<file path="src/rtl/rv32i_control_pkg.sv">
// Shared pipeline-control types: forwarding mux selects and the hazard controller FSM states.
package rv32i_control_pkg;

  typedef enum logic [1:0] {
    FORWARD_NONE     = 2'b00,
    FORWARD_FROM_WB  = 2'b01,
    FORWARD_FROM_MEM = 2'b10
  } forwarding_sel_e;

  typedef enum logic [1:0] {
    S_RUN        = 2'b00,
    S_LOAD_STALL = 2'b01,
    S_MEM_WAIT   = 2'b10
  } hazard_state_e;

  // x0 is hardwired to zero, so a write to it never produces a forwardable value.
  function automatic logic reg_match(input logic [4:0] rd, input logic we, input logic [4:0] rs);
    return we && (rd != 5'd0) && (rd == rs);
  endfunction

endpackage

</file>
<file path="src/rtl/rv32i_fwd_unit.sv">
// Operand forwarding select for one EX source register; MEM result beats WB result.
module rv32i_fwd_unit
  import rv32i_control_pkg::*;
(
  input  logic [4:0]      rs_addr_i,
  input  logic [4:0]      mem_rd_addr_i,
  input  logic            mem_reg_write_i,
  input  logic [4:0]      wb_rd_addr_i,
  input  logic            wb_reg_write_i,
  output forwarding_sel_e fwd_sel_o
);

  always_comb begin
    fwd_sel_o = FORWARD_NONE;
    if (reg_match(mem_rd_addr_i, mem_reg_write_i, rs_addr_i)) begin
      fwd_sel_o = FORWARD_FROM_MEM;
    end else if (reg_match(wb_rd_addr_i, wb_reg_write_i, rs_addr_i)) begin
      fwd_sel_o = FORWARD_FROM_WB;
    end
  end

endmodule

</file>
<file path="src/rtl/rv32i_hazard_ctrl.sv">
// RV32I pipeline hazard controller: forwarding, load-use stall, memory-wait stall, branch flush.
// Define RV32I_HAZARD_PERF_EN to enable the stall/flush performance counters.
module rv32i_hazard_ctrl
  import rv32i_control_pkg::*;
#(
  parameter bit FLUSH_ON_WAIT = 1'b1
) (
  input  logic            clk_i,
  input  logic            rst_ni,
  input  logic [4:0]      ex_rs1_addr_i,
  input  logic [4:0]      ex_rs2_addr_i,
  input  logic [4:0]      id_rs1_addr_i,
  input  logic [4:0]      id_rs2_addr_i,
  input  logic            id_rs1_used_i,
  input  logic            id_rs2_used_i,
  input  logic [4:0]      ex_rd_addr_i,
  input  logic            ex_reg_write_i,
  input  logic            ex_mem_read_i,
  input  logic [4:0]      mem_rd_addr_i,
  input  logic            mem_reg_write_i,
  input  logic [4:0]      wb_rd_addr_i,
  input  logic            wb_reg_write_i,
  input  logic            ex_branch_taken_i,
  input  logic            mem_busy_i,
  output forwarding_sel_e fwd_rs1_sel_o,
  output forwarding_sel_e fwd_rs2_sel_o,
  output logic            pc_stall_o,
  output logic            if_id_stall_o,
  output logic            id_ex_stall_o,
  output logic            ex_mem_stall_o,
  output logic            if_id_flush_o,
  output logic            id_ex_flush_o,
  output logic [31:0]     stall_cycles_o,
  output logic [31:0]     flush_count_o
);

  hazard_state_e   state_q, state_d;
  logic            pend_q, pend_d;
  logic            load_use;
  logic            pc_stall, if_id_stall, id_ex_stall, ex_mem_stall;
  logic            if_id_flush, id_ex_flush;
  forwarding_sel_e fwd_rs1, fwd_rs2;

  rv32i_fwd_unit u_fwd_rs1 (
    .rs_addr_i       (ex_rs1_addr_i),
    .mem_rd_addr_i   (mem_rd_addr_i),
    .mem_reg_write_i (mem_reg_write_i),
    .wb_rd_addr_i    (wb_rd_addr_i),
    .wb_reg_write_i  (wb_reg_write_i),
    .fwd_sel_o       (fwd_rs1)
  );

  rv32i_fwd_unit u_fwd_rs2 (
    .rs_addr_i       (ex_rs2_addr_i),
    .mem_rd_addr_i   (mem_rd_addr_i),
    .mem_reg_write_i (mem_reg_write_i),
    .wb_rd_addr_i    (wb_rd_addr_i),
    .wb_reg_write_i  (wb_reg_write_i),
    .fwd_sel_o       (fwd_rs2)
  );

  assign load_use = ex_mem_read_i && ex_reg_write_i && (ex_rd_addr_i != 5'd0) &&
                    ((id_rs1_used_i && (id_rs1_addr_i == ex_rd_addr_i)) ||
                     (id_rs2_used_i && (id_rs2_addr_i == ex_rd_addr_i)));

  always_comb begin
    state_d      = state_q;
    pend_d       = 1'b0;
    pc_stall     = 1'b0;
    if_id_stall  = 1'b0;
    id_ex_stall  = 1'b0;
    ex_mem_stall = 1'b0;
    if_id_flush  = 1'b0;
    id_ex_flush  = 1'b0;
    case (state_q)
      S_RUN, S_LOAD_STALL: begin
        if (mem_busy_i) begin
          {pc_stall, if_id_stall, id_ex_stall, ex_mem_stall} = 4'b1111;
          state_d = S_MEM_WAIT;
        end else if (ex_branch_taken_i) begin
          {if_id_flush, id_ex_flush} = 2'b11;
          state_d = S_RUN;
        end else if (load_use && (state_q == S_RUN)) begin
          // ID/EX gets a bubble rather than a hold so the load can advance.
          pc_stall    = 1'b1;
          if_id_stall = 1'b1;
          id_ex_flush = 1'b1;
          state_d     = S_LOAD_STALL;
        end else begin
          state_d = S_RUN;
        end
      end
      S_MEM_WAIT: begin
        if (mem_busy_i) begin
          {pc_stall, if_id_stall, id_ex_stall, ex_mem_stall} = 4'b1111;
          pend_d = pend_q | (FLUSH_ON_WAIT & ex_branch_taken_i);
        end else begin
          if (pend_q || ex_branch_taken_i) begin
            {if_id_flush, id_ex_flush} = 2'b11;
          end
          state_d = S_RUN;
        end
      end
      default: state_d = S_RUN;
    endcase
  end

  always_ff @(posedge clk_i or negedge rst_ni) begin
    if (!rst_ni) begin
      state_q <= S_RUN;
      pend_q  <= 1'b0;
    end else begin
      state_q <= state_d;
      pend_q  <= pend_d;
    end
  end

  // Outputs are forced quiet while reset is held, even with live pipeline inputs.
  assign fwd_rs1_sel_o  = rst_ni ? fwd_rs1 : FORWARD_NONE;
  assign fwd_rs2_sel_o  = rst_ni ? fwd_rs2 : FORWARD_NONE;
  assign pc_stall_o     = rst_ni & pc_stall;
  assign if_id_stall_o  = rst_ni & if_id_stall;
  assign id_ex_stall_o  = rst_ni & id_ex_stall;
  assign ex_mem_stall_o = rst_ni & ex_mem_stall;
  assign if_id_flush_o  = rst_ni & if_id_flush;
  assign id_ex_flush_o  = rst_ni & id_ex_flush;

`ifdef RV32I_HAZARD_PERF_EN
  logic [31:0] stall_cycles_q, flush_count_q;

  always_ff @(posedge clk_i or negedge rst_ni) begin
    if (!rst_ni) begin
      stall_cycles_q <= 32'd0;
      flush_count_q  <= 32'd0;
    end else begin
      if (pc_stall_o) stall_cycles_q <= stall_cycles_q + 32'd1;
      if (if_id_flush_o) flush_count_q <= flush_count_q + 32'd1;
    end
  end

  assign stall_cycles_o = stall_cycles_q;
  assign flush_count_o  = flush_count_q;
`else
  assign stall_cycles_o = 32'd0;
  assign flush_count_o  = 32'd0;
`endif

endmodule
</file>
<file path="config.mk">
export PLATFORM = ihp-sg13g2
export DESIGN_NAME = rv32i_hazard_ctrl
export DESIGN_NICKNAME = d
export VERILOG_FILES = /design/src/rtl/rv32i_control_pkg.sv /design/src/rtl/rv32i_fwd_unit.sv /design/src/rtl/rv32i_hazard_ctrl.sv
export SDC_FILE = /design/constraint.sdc
export NUM_CORES = 1
export LEC_CHECK = 0
export CAP_MARGIN = 25
export CORE_AREA = 18 18 81 84
export CTS_BUF_LIST = sg13g2_buf_8 sg13g2_buf_16
export DETAILED_ROUTE_END_ITERATION = 8
export DIE_AREA = 0 0 99 102
export DONT_BUFFER_PORTS = 1
export PLACE_DENSITY_LB_ADDON = 0.08
export SYNTH_ARGS = -nofsm -noshare
export SYNTH_HDL_FRONTEND = slang
export SYNTH_SLANG_ARGS = --single-unit
</file>
<file path="constraint.sdc">
create_clock -name clk_i -period 1 [get_ports clk_i]
set_clock_uncertainty 0.05 [all_clocks]
set_input_delay 0.05 -clock clk_i [delete_from_list [all_inputs] [get_ports clk_i]]
set_output_delay 0.05 -clock clk_i [all_outputs]
set_load 0.01 [all_outputs]
</file>
# [Yosys cells after proc, flatten, opt, wreduce, memory -nomap -nowiden]
# Index checks and enable logic that the tools add are counted.
# W data, S select, Z words.
[totals] reg_bits=3 latchBits=0 mem_bits_rw=0 romBits=0 in_bits=45 output_inout_bits=74 n_memories=0
[classes] addsub=0 mul=0 div=0 order_cmp=0 eq_ne=9 shift=0 muxes=27 bitwise_logic=5 reduce_logical=20
[ops] operator="$eq A5 B5 Y1" count=6
[ops] operator="$mux W1" count=17
[ops] operator="$reduce_bool A5 Y1" count=3
[ops] operator="$logic_and A1 B1 Y1" count=12
[ops] operator="$mux W2" count=6
[ops] operator="$pmux W1 S2" count=3
[ops] operator="$and A1 B1 Y1" count=4
[ops] operator="$pmux W2 S2" count=1
[ops] operator="$reduce_or A3 Y1" count=1
[ops] operator="$eq A2 B1 Y1 const B" count=1
[ops] operator="$eq A2 B2 Y1 const B" count=1
[ops] operator="$logic_not A2 Y1" count=1
[ops] operator="$logic_or A1 B1 Y1" count=2
[ops] operator="$ne A2 B2 Y1 const B" count=1
[ops] operator="$reduce_or A2 Y1" count=1
[ops] operator="$or A1 B1 Y1" count=1

# [Longest topological paths before layout]
# Gate-level depths: netlist (run 1).
[logic_depth] depth_word=10 ltp_mapped=5 mapped_depth_nobuf=4

# [Hierarchy]
# From an unflattened synthesis (run 1), not the netlist that was laid out.
[hier_totals] hier_cells=151 hier_area_um2=1600.3
[modules_own_cells] mod="rv32i_hazard_ctrl" instances=1 cells_per_inst=111 area_per_inst_um2=1085.0
[modules_own_cells] mod="rv32i_fwd_unit" instances=2 cells_per_inst=20 area_per_inst_um2=257.6

# [Least setup slack after synthesis (run 1)]
# OpenSTA, ideal clock, no wires.
[synth_path] kind="reg2out" from="reg state_q[1]" to="out pc_stall_o" t_arrival_ns=0.756 required_ns=0.900 path_slack_ns=0.144 stages_incl_launch_ff=5 path_cell_list="dfrbpq_1 nor3_1 nand4_1 o21ai_1 buf_1"
[synth_between] elab_chain_len=7
[synth_lines] item="start, declared" line="rv32i_hazard_ctrl.sv:37" text="hazard_state_e state_q, state_d;"
[synth_lines] item="start signal, assigned" line="rv32i_hazard_ctrl.sv:113" text="state_q <= state_d;"
[synth_lines] item="$logic_not A2 Y1"
[synth_lines] item="$logic_and A1 B1 Y1" line="rv32i_hazard_ctrl.sv:83" text="end else if (load_use && (state_q == S_RUN)) begin"
[synth_lines] item="$mux W1 (3 in a row)"
[synth_lines] item="$pmux W1 S2 *"
[synth_lines] item="$and A1 B1 Y1 *"
[synth_lines] item="end, declared" line="rv32i_hazard_ctrl.sv:27" text="output logic pc_stall_o,"
# Every way passes the cells marked *; elsewhere a longest branch is shown, timed or not.

# [Worst setup path in the final report (run 1)]
[layout_path] from="reg state_q[1]" to="out if_id_stall_o"
[layout_between] elab_chain_len=7
[layout_lines] item="$logic_not A2 Y1" line="rv32i_hazard_ctrl.sv:75, rv32i_hazard_ctrl.sv:83"
[layout_lines] item="$logic_and A1 B1 Y1" line="rv32i_hazard_ctrl.sv:83"
[layout_lines] item="$mux W1" line="rv32i_hazard_ctrl.sv:83"
[layout_lines] item="$mux W1" line="rv32i_hazard_ctrl.sv:80" text="end else if (ex_branch_taken_i) begin"
[layout_lines] item="$mux W1" line="rv32i_hazard_ctrl.sv:77" text="if (mem_busy_i) begin"
[layout_lines] item="$pmux W1 S2 *" line="rv32i_hazard_ctrl.sv:75" text="case (state_q)"
[layout_lines] item="$and A1 B1 Y1 *" line="rv32i_hazard_ctrl.sv:122" text="assign if_id_stall_o = rst_ni & if_id_stall;"
[layout_lines] item="end, declared" line="rv32i_hazard_ctrl.sv:28" text="output logic if_id_stall_o,"
# Marks and branches as above.

==> results of run 1 <==
kinds of logic (layout without fill, tap and decap cells):
| family | count (synthesis) | count (layout) | synth area share (%) |
|---|---|---|---|
| buf+inv | 69 | 10 | 32.9 |
| simple gates | 36 | 36 | 24.5 |
| xor+xnor | 30 | 30 | 29.0 |
| compound gates | 5 | 5 | 3.38 |
| flops | 3 | 3 | 9.77 |
| other cells | 1 | 64 | 0.483 |
area by class of cell:
type,instances,area (sq um)
Clock buffer,3,70.8
Clock inverter,1,5.44
Fill cell,262,2400
Inverter,3,16.3
Multi-Input combinational cell,71,862
Sequential cell,3,147
Tie cell,64,464
Timing Repair Buffer,3,49.0
worst paths after layout:
| kind | cells after the start | end | startpoint | slack (ns) |
|---|---|---|---|---|
| max | 3 | if_id_stall_o | state_q[1] | 0.08 |
| min | 2 | pend_q | ex_branch_taken_i | 0.02 |
| max reg2reg | 3 | state_q[0] | state_q[1] | 0.30 |
| min reg2reg | 1 | pend_q | state_q[0] | 0.23 |
| max in group asynchronous | 1 | state_q[1] | rst_ni | 0.48 |
| min in group asynchronous | 1 | state_q[0] | rst_ni | 0.40 |
through the flow:
| step | hold WS (ns) | util (%) | std cells | area, sq um |
|---|---|---|---|---|
| 3_3_place_gp | 0.0685 | 37.0 | 141 | 1480 |
| 4_1_cts | 0.0134 | 40.1 | 148 | 1610 |
| 2_1_floorplan | 0.0575 | - | 207 | 1960 |
| 5_1_grt | 0.0371 | 40.3 | 148 | 1610 |
| 6_report | 0.0161 | 40.3 | 148 | 1610 |
| 3_5_place_dp | 0.0612 | 37.0 | 141 | 1480 |
state kept, by name, indices dropped and copies added (netlist names):
name,count
state_q,2
pend_q,1
routing by layer:
layer	part of all wire [%]	vias to the layer above
Metal5	0.046	-
Metal4	0.67	2
Metal2	58	282
Metal3	41	12
Metal1	-	345
power breakdown:
group	switching [mW]	internal, mW
Clock	0.0560	0.222
Sequential	0.00178	0.166
Combinational	0.103	0.0626
what timing repair did:
| action | 4_1_cts | 5_1_grt |
|---|---|---|
| hold endpoints to repair | 6 | 0 |
| setup endpoints to repair | 0 | 2 |
| gates resized for setup | 0 | 1 |
| hold buffers | 3 | 0 |
synth_stat cells, drive strengths merged:
master  instances
a21o            1
nand4           1
a22oi           1
and2            5
xnor2          12
nand3           7
inv             3
nand2           5
nand2b          2
dfrbpq          3
o21ai           3
buf            66
xor2           18
nor4            7
tielo           1
nor2            1
or4             1
nor2b           1
nor3            6
==> reports/results.txt, run 1 <==
The logs give 119 for the number of placed I/O pins and 4 for the number of detailed-route iterations in the first pass. The run gives 153 nW as the leakage power. Routability-driven placement finished with a final weighted congestion of 0.537. The logs give 5.92 mm for the first-pass GRT wire length and 0 for the final-report max-slew violation count.

The pin count of the biggest net entering global routing came out at 8. The top cell types in the final layout, fill and taps aside, are sg13g2_tielo (64), sg13g2_xor2_1 (18), sg13g2_xnor2_1 (12), sg13g2_nand3_1 (7). The initial core utilization is 37.5%, and the total grt overflow is 0.

The worst path in the final design needs a cycle of 0.918 ns, including I/O delays and setup. The run gives 0 ns as the setup TNS after final layout. Setup repair after global routing left no endpoint under its margin. The post-layout worst setup margin is 0.0822 ns. The type of the tightest min-delay check is in -> reg. The logs give 89.1% for the worst relative slew slack and 194 for the number of nets in the finished design.

Leaving out fill and tap cells, the most frequent cell in the layout is sg13g2_tielo. Data arrives at the worst endpoint at 0.82 ns. The initial antenna violation count was 0; the wire length per cell was 29.2 microns. Port buffering added 0 buffers. For the number of violations reported at the end of detailed-routing iteration 0, the log shows 14.

Global routing consumed, on the Metal2 layer, 15.7% of the routing resources. Of the cells placed in the final design, the portion with a size suffix greater than 1 is 4.73%. The kind of cell adding the most delay to the critical path is compound AO/OA/AOI/OAI gates. Summing every instance area after synthesis gives 0.00150 sq mm.

The per-cell via count in the routed design is 4.33. The top cell type by area accounts for 31.8% of the synthesized area. The run gives 0.621 mV as the largest voltage drop on the vdd net. The width of the die was 99 microns. The signal on the critical path passes through nor3_2, nand4_1, o21ai_1. Global routing consumed, over all layers together, 5.68% of the routing resources.

The clock-pin transition on the worst setup and hold timing paths is 0.02 ns. From synthesis to final layout, the design area changed by 7.36%. The kind of critical path is reg -> out. The number of clock buffers added by TritonCTS is 3. The number of sinks handled by clock tree synthesis was 3; the amount of wire on Metal3 after detailed routing was 1.79 mm. The die is 102 microns tall. The tools report the area enclosed by the die boundary as 0.0101 sq mm. The run gives 2.50 mm as the length of routed wiring on Metal2. The run gives 1 as the maximum level of the CTS H-tree. The flow ran to the end, and the final reports show no timing, DRC or antenna violations.

Once detail routing completed, the nets flagged for antenna violations numbered 0. Ranked by total cell area, the synthesized netlist is headed by sg13g2_buf_1 (32%), sg13g2_xor2_1 (17%), sg13g2_xnor2_1 (12%), sg13g2_dfrbpq_1 (9.8%), sg13g2_nor4_2 (4.3%). STA classifies the critical path endpoint as an output port. Across the run, the number of max-cap violations was 0.

The number of global-route vias before repair is 712, and the highest cell delay on the worst timing path is 0.27 ns. Synthesis handed over a netlist of 144 instances. The number of buffers added for setup after CTS is 0, and the placeable core region is 0.00401 sq mm.

Detailed routing inserted a total of 641 vias. The share of the clock period used by the worst path is 91.8%, and the proportion of synthesized chip area in sequential cells is 9.77%. The root buffer selected by CTS was sg13g2_buf_8.

The maximum clock insertion buffer count was 2; the post-route DRC violation count was 0. 0 antenna diodes ended up in the layout. The most area-hungry cell type in the Yosys netlist was sg13g2_buf_1.

The total of warnings raised by yosys was 1. Detailed routing placed a total of 29 microns of wire on Metal4. The clock latency on the worst-skew pair is 0.12 ns, and the count of state elements after synthesis is 3. After detailed routing, the total wire length is 4.32 mm.

Max-fanout violation count: 0. The tools report the number of well taps as 0. Along the worst path, the maximum fanout reaches 4. The critical path contains buffers and inverters numbering 0 combined.

The average instance area after synthesis is 10.4 sq um. The largest individual stage delay along the critical path comes from the cell sg13g2_o21ai_1. The maximum clock rate is 1.09 GHz.

At the placement stage, the worst setup path has a slack of 0.137 ns. The netlist uses 20 different library cells. The run gives 0 as the number of hold-slack violations in the final timing report.

Power spread over the standard cell area amounts to 379 mW/mm^2. The data required time of the worst path was 0.90 ns; the row count was 17. The number of setup violations in the final report was 0; the half-perimeter wire length after placement was 4.00 mm.

The category of the worst setup path launch point was a flop. TritonCTS built the clock tree. Summing internal, switching and leakage power gives 612 uW.

At the pin with the least slew margin, the transition time is 0.274 ns. Global routing used 7.84% of the available Metal3 tracks. The global routing Metal4 resource utilization came out at 0%. The layer flagged by global routing as most heavily used is Metal2.
Note: power is estimated with default switching activity, not from simulation.
==> run 2: changes to the inputs <==
Clock period 1 ns to 0.85 ns, I/O delays scaled along.
==> reports/results.txt, run 2 (synthesized netlist as in run 1, its figures left out) <==
For the number of violations reported at the end of detailed-routing iteration 0, the log shows 16. The logs give 0.0101 sq mm for the area enclosed by the die boundary and 150 for the number of standard cells in the layout, taps in and fillers out. Setup violations remaining at the end of the flow were counted as 0. The flow ran to the end, but the final reports show violations.

In the routed layout, each cell is associated on average with a via count of 4.53. The analysis attributes to cell leakage a power of 151 nW. The tools report the global placement routability congestion as 0.530. Busiest layer in global routing: Metal2.

For the maximum level of the CTS H-tree, the log shows 1. The fraction of final layout cells with drive strength greater than 1 is 7.33%. VDD sags by at most 0.782 mV. The largest registers in the layout are state_q x2, pend_q x1. The final reports fail on hold timing.

Once routing completed, OpenROAD measured the worst setup slack at 0.00475 ns. Setup total negative slack on the finished layout was measured at 0 ns. The tools report the fraction of Metal3 tracks used by global routing as 8.06%.

The floorplan has 17 rows. For the pin with the worst max-slew slack, the measured transition is 0.212 ns. The detailed router placed 679 vias in this run.

TritonCTS built the clock tree. The register with the most flip-flops in the layout has 2 of them. For the minimum hold slack, the log shows -0.0638 ns. The worst-case register-to-register setup slack was 0.04 ns; the number of detailed-route iterations in the first pass was 4.

The tools report the element type at the critical path end as an output port. In the global route stage, Metal4 resource usage came out at 0%. In this run the clock root is driven by a sg13g2_buf_8. The run gives 0 as the initial antenna violation count.

The top cell types in the final layout, fill and taps aside, are sg13g2_tielo (64), sg13g2_xor2_1 (18), sg13g2_xnor2_1 (12), sg13g2_nand3_1 (7). For the post-route DRC violation count, the log shows 0. Clock tree synthesis found a total of 3 sinks.

The post-placement setup slack was 0.0466 ns; the largest fanout on the critical path was 3. Counting the fill cells in the layout gives 264. The worst hold path depth works out to 1. The logs give 2 for the maximum clock insertion buffer count and 0 for the total grt overflow. The number of max-cap violations came out at 0. After clock tree synthesis, the clock-pin slew on the worst setup and hold paths is 0.02 ns.

The type of the tightest min-delay check is in -> reg. During I/O placement, the number of pins put on the boundary was 119. Buffers inserted during clock tree synthesis total 3.

Data on the critical path is required at its endpoint by 0.76 ns. Setup repair after global routing could not meet its margin everywhere. The startpoint identified for the worst register-to-register timing path is state_q[0]. The width of the die is 99 microns. The worst setup path is launched from a flop. Measured on the finished design, the core utilization comes to 40.6%.

The Metal2 demand-to-capacity share in global routing is 15.0%, and the number of global-route vias before repair is 737. The time the worst path needs with I/O delays and setup is 0.845 ns. The maximum clock rate is 1.18 GHz. The worst setup path is of the reg -> out kind. Of the available clock period, the critical path in the final layout requires 99.4%.

Most common library cell in the layout ignoring fill and taps: sg13g2_tielo. Once detailed placement completed, the half-perimeter wirelength came to 4.04 mm. The run gives 4.35 mm as the sum of routed wire length over all layers. The die is 102 microns tall. The logs give 2 for the number of hold buffers added after CTS and 196 for the number of nets in the finished design. Cell count after placement: 143. The count of nets left with antenna violations once routing finished came out at 0. The tools report the count of antenna diodes in the layout as 0. In this run the critical register-to-register path is captured at state_q[0]. For this run, the total global-route usage over all layers was measured as 5.60%.

The run gives 91.6% as the worst relative slew slack. The later pin in the worst-skew pair is clocked with a latency of 0.12 ns. The detailed router put a total of 2.47 mm of wire on Metal2. The worst hold path terminates at state_q[0].

The tools report the final-report max-slew violation count as 0. The region available for standard cell placement spans 0.00401 sq mm. The startpoint identified for the worst hold timing path is mem_busy_i.

After detailed routing, the average wire length per cell comes to 29.0 microns. The amount of wire on Metal3 after detailed routing was 1.84 mm; the number of buffers inserted by port buffering was 0. Summed over all nets, wire length on Metal4 after detailed routing comes to 40 microns. The number of hold-slack violations in the final timing report is 3. The growth of design area from synthesis to finish is 8.32%, and the max-fanout violation count is 0. The flow inserted 0 tap cells. The pin count of the biggest net entering global routing came out at 8. The initial utilization of the core area, before any placement, comes to 37.5%. Measured in cells, the most critical reg-to-reg path has a length of 5. Register with the most flip-flops: state_q.

The power density of the placed cells works out to 443 mW/mm^2. The tools report the data arrival at the endpoint of the critical path as 0.75 ns. The tools report the first-pass GRT wire length as 5.93 mm.
==> run 2: cell types whose count changed in the layout (fill, tap and decap cells not counted) <==
cell,delta
sg13g2_buf_2,+1
sg13g2_nand2_2,+1
sg13g2_buf_1,+2
sg13g2_nand2_1,-1
sg13g2_dlygate4sd3_1,-1
sg13g2_dfrbpq_2,+2
sg13g2_dfrbpq_1,-2
==> run 2: per-layer routing <==
layer / share of wire (%) / up-vias
Metal1: - / 350
Metal2: 57 / 319
Metal3: 42 / 10
Metal4: 0.92 / 0
Metal5: 0 / -
==> run 2: worst max-delay path, cell delays in order (launching register included) <==
cell and delay [ns]:
sg13g2_dfrbpq_2 0.19, sg13g2_nor3_2 0.11, sg13g2_buf_1 0.10, sg13g2_nand3_1 0.07, sg13g2_o21ai_1 0.17
==> run 2: area by class of cell <==
class                   instances  area, sq um  share of cell area (%)
multi-input cells              71          865                    53.1
clock buffers                   3         70.8                    4.34
repair buffers                  5         56.2                    3.45
inverters                       3         16.3                    1.00
clock inverters                 1         5.44                   0.334
flip-flops and latches          3          151                    9.24
tie cells                      64          464                    28.5
==> run 2: worst max-delay path by stage <==
stage / start / slack [ns] / to
after floorplan: state_q[1] / 0.002 / pc_stall_o
after global placement: state_q[1] / 0.06 / pc_stall_o
after detailed placement: state_q[1] / 0.05 / state_q[0]
after CTS: state_q[0] / -0.006 / id_ex_flush_o
after global routing: state_q[0] / -0.04 / id_ex_flush_o
final: state_q[0] / 0.005 / id_ex_flush_o
==> run 2: repair_timing <==
item / in CTS / in global routing
cloned: 0 / 0
gates resized for setup: 2 / 2
setup endpoints to repair: 3 / 4
setup buffers: 1 / 0
pin swaps: 4 / 2
endpoints found under the hold margin: 6 / 3
==> run 2: where the power goes <==
| part | switching, mW | internal, mW |
|---|---|---|
| Clock | 0.0660 | 0.261 |
| Combinational | 0.122 | 0.0735 |
| Sequential | 0.00242 | 0.196 |
| Total | 0.191 | 0.531 |
==> run 2: through the flow <==
step / hold slack, ns / power (mW) / instance area (sq um)
4_1_cts: -0.0634 / 0.710 / 1620
5_1_grt: -0.0673 / 0.766 / 1630
3_3_place_gp: 0.0570 / 0.366 / 1500
3_5_place_dp: 0.0593 / 0.367 / 1500
2_1_floorplan: 0.0500 / 0.411 / 1960
6_report: -0.0638 / 0.722 / 1630
==> run 3: changes to the inputs <==
Settings changed: CTS_CLUSTER_SIZE set to 8, PLACE_DENSITY_LB_ADDON 0.08 to not set.
==> reports/results.txt, run 3 (synthesized netlist as in run 1, its figures left out) <==
The run finished, with violations left. The checks that failed: setup timing. The type of the tightest min-delay check was in -> reg. The run gives 0 as the count of antenna-violating nets left after detailed routing. Wires add up to 4.44 mm. The floorplan step defined a die boundary enclosing 0.0101 sq mm. Global routing consumed, over all layers together, 5.73% of the routing resources. Counting tap cells, the placed design contains a total of 147 instances. Across all layers, the routed design uses 668 vias. The run gives 0 as the max-fanout violation count. The sum of buffers and inverters on the critical path works out to 2. In the layout the commonest cells are sg13g2_tielo (64), sg13g2_xor2_1 (18), sg13g2_xnor2_1 (12), sg13g2_nand3_1 (7). The tools report the largest voltage drop on the vdd net as 1.15 mV.

The library cell used most frequently in the layout, excluding fill and tap cells, is sg13g2_tielo. For the final design utilization, the log shows 42.0%. For this block, the initial DRC count from the detailed router was 25.

The number of buffers inserted by port buffering came out at 0. The initial antenna violation count is 0, and the share of the clock period used by the worst path is 105%. The internal power of the cells totals 537 uW. By instance count, the cell type seen most on the critical path is sg13g2_buf_2. The worst path in the final design needs a cycle of 0.893 ns, including I/O delays and setup. The placeable core region came out at 0.00401 sq mm.

The number of setup violations in the final report is 3. The clock latency on the worst-skew pair came out at 0.12 ns. Entering global routing, the biggest net connects 8 pins. The number of flip-flops in the largest register is 2.

The wire length per cell came out at 28.5 microns. Overall power consumption after layout is estimated at 731 uW. For the number of hold-slack violations in the final timing report, the log shows 0. The tightest hold path in the finished design has a slack of 0.0198 ns. For the post-layout worst setup margin, the log shows -0.0433 ns.

The kind of critical path was reg -> out. Data on the critical path is required at its endpoint by 0.76 ns. The tools report the row count as 17. For the pin with the worst max-slew slack, the measured transition is 0.203 ns.

In this run switching power makes up 26.4% of total power. Setup repair after global routing could not meet its margin everywhere. The worst setup path is launched from a flop.

From left edge to right edge, the die measures 99 microns. The clock-pin transition on the worst setup and hold timing paths is 0.02 ns, and the die span in y is 102 microns. Summed over all failing endpoints, the final setup total negative slack is -0.100 ns.

The signal on the critical path passes through buf_2, nand2_1, and2_1, nand2_2, o21ai_1, buf_2. The root buffer selected by CTS is sg13g2_buf_8. The share of total power dissipated in sequential elements is 27.1%.

The clock drives 3 sinks. Measured against its own limit, the worst slew margin works out to 91.9%. The maximum clock insertion buffer count came out at 2. The number of global-route vias before repair was 717. For this design the total switching power over the nets is 193 uW.

Dividing the detail-routed via count by the number of cells gives 4.28. The largest registers in the layout are state_q x2, pend_q x1. Slowest library cell on the worst path: sg13g2_dfrbpq_2.

The maximum clock rate was 1.12 GHz; the highest cell delay on the worst timing path was 0.18 ns. For the post-route DRC violation count, the log shows 0. The run gives 0.80 ns as the data arrival at the endpoint of the critical path. The number of antenna diodes in the final layout is 0. The combinational share of power was 28.0%; the half-perimeter wire length after placement was 4.04 mm.

After routing the design area is 0.00169 sq mm. Of the cells placed in the final design, the portion with a size suffix greater than 1 is 8.33%. For the count of filler cells inserted in the layout, the log shows 263.

After global routing the overflow that remains totals 0. In this run the cell area measured after placement is 0.00153 sq mm. At the end of routability-driven placement, the weighted congestion stood at 0.637. The initial core utilization was 37.5%; the number of CTS-inserted buffers was 3.

Element type at the critical path end: an output port. TritonCTS built the clock tree. The growth of design area from synthesis to finish came out at 12.1%.

Counting flops per register, the top entry is state_q. After the flow finishes, the layout carries non-filler instances totaling 156. The run gives 4 as the number of detailed-route iterations in the first pass. During I/O placement, the number of pins put on the boundary was 119. The first global-routing pass estimated 6.02 mm of wire.

The power density of the placed cells works out to 434 mW/mm^2. Of all nets on the critical path, the largest fanout is 3. The run gives 0 as the number of well taps. For the leakage power, the log shows 149 nW. The clock network is responsible for 44.9% of the overall power. Kind of cell adding the most delay to the critical path: simple AND/OR/NAND/NOR gates.

After the last flow step, the layout net total stands at 202. Max-cap violations in this run came to 0. Timing analysis after detailed placement gives a worst setup slack of 0.00703 ns. The final-report max-slew violation count is 0. Maximum level of the CTS H-tree: 1.
run 3: cell types whose count changed in the layout (fill, tap and decap cells not counted):
cell	before	now
sg13g2_buf_2	1	3
sg13g2_buf_1	2	5
sg13g2_dlygate4sd3_1	2	3
run 3: layout make-up:
type                            instances  area [sq um]  share of cell area (%)
Multi-Input combinational cell         71           865                    51.3
Tie cell                               64           464                    27.6
Sequential cell                         3           151                    8.93
Timing Repair Buffer                   11           112                    6.67
Clock buffer                            3          70.8                    4.20
Inverter                                3          16.3                   0.969
Clock inverter                          1          5.44                   0.323
run 3: routing by layer:
metal	up-vias	track usage (%)	routed length (microns)
Metal1	362	-	-
Metal5	-	0	0
Metal4	0	0.0470	64
Metal2	293	14.9	2470
Metal3	13	8.62	1910
run 3: final timing paths:
path | startpoint | to | slack (ns) | cells after the start
setup / recovery | state_q[1] | pc_stall_o | -0.04 | 6
hold / removal | ex_branch_taken_i | pend_q | 0.02 | 2
setup reg to reg | state_q[1] | state_q[1] | 0.10 | 5
hold reg to reg | state_q[0] | pend_q | 0.22 | 1
max in group asynchronous | rst_ni | pend_q | 0.31 | 1
min in group asynchronous | rst_ni | state_q[1] | 0.42 | 1
run 3: timing repair:
action | CTS | global route
gates resized for setup | 5 | 2
pin swaps | 5 | 2
hold endpoints to repair | 5 | 0
setup buffers | 1 | 1
hold buffers | 3 | 0
endpoints found under the setup margin | 3 | 5
run 3: power groups by stage:
stage	sequential [mW]	clock (mW)	combinational [mW]
6_report	0.198	0.328	0.205
5_1_grt	0.198	0.341	0.231
4_1_cts	0.196	0.330	0.190
3_5_place_dp	0.197	0	0.174
3_3_place_gp	0.197	0	0.171
2_1_floorplan	0.197	0	0.214
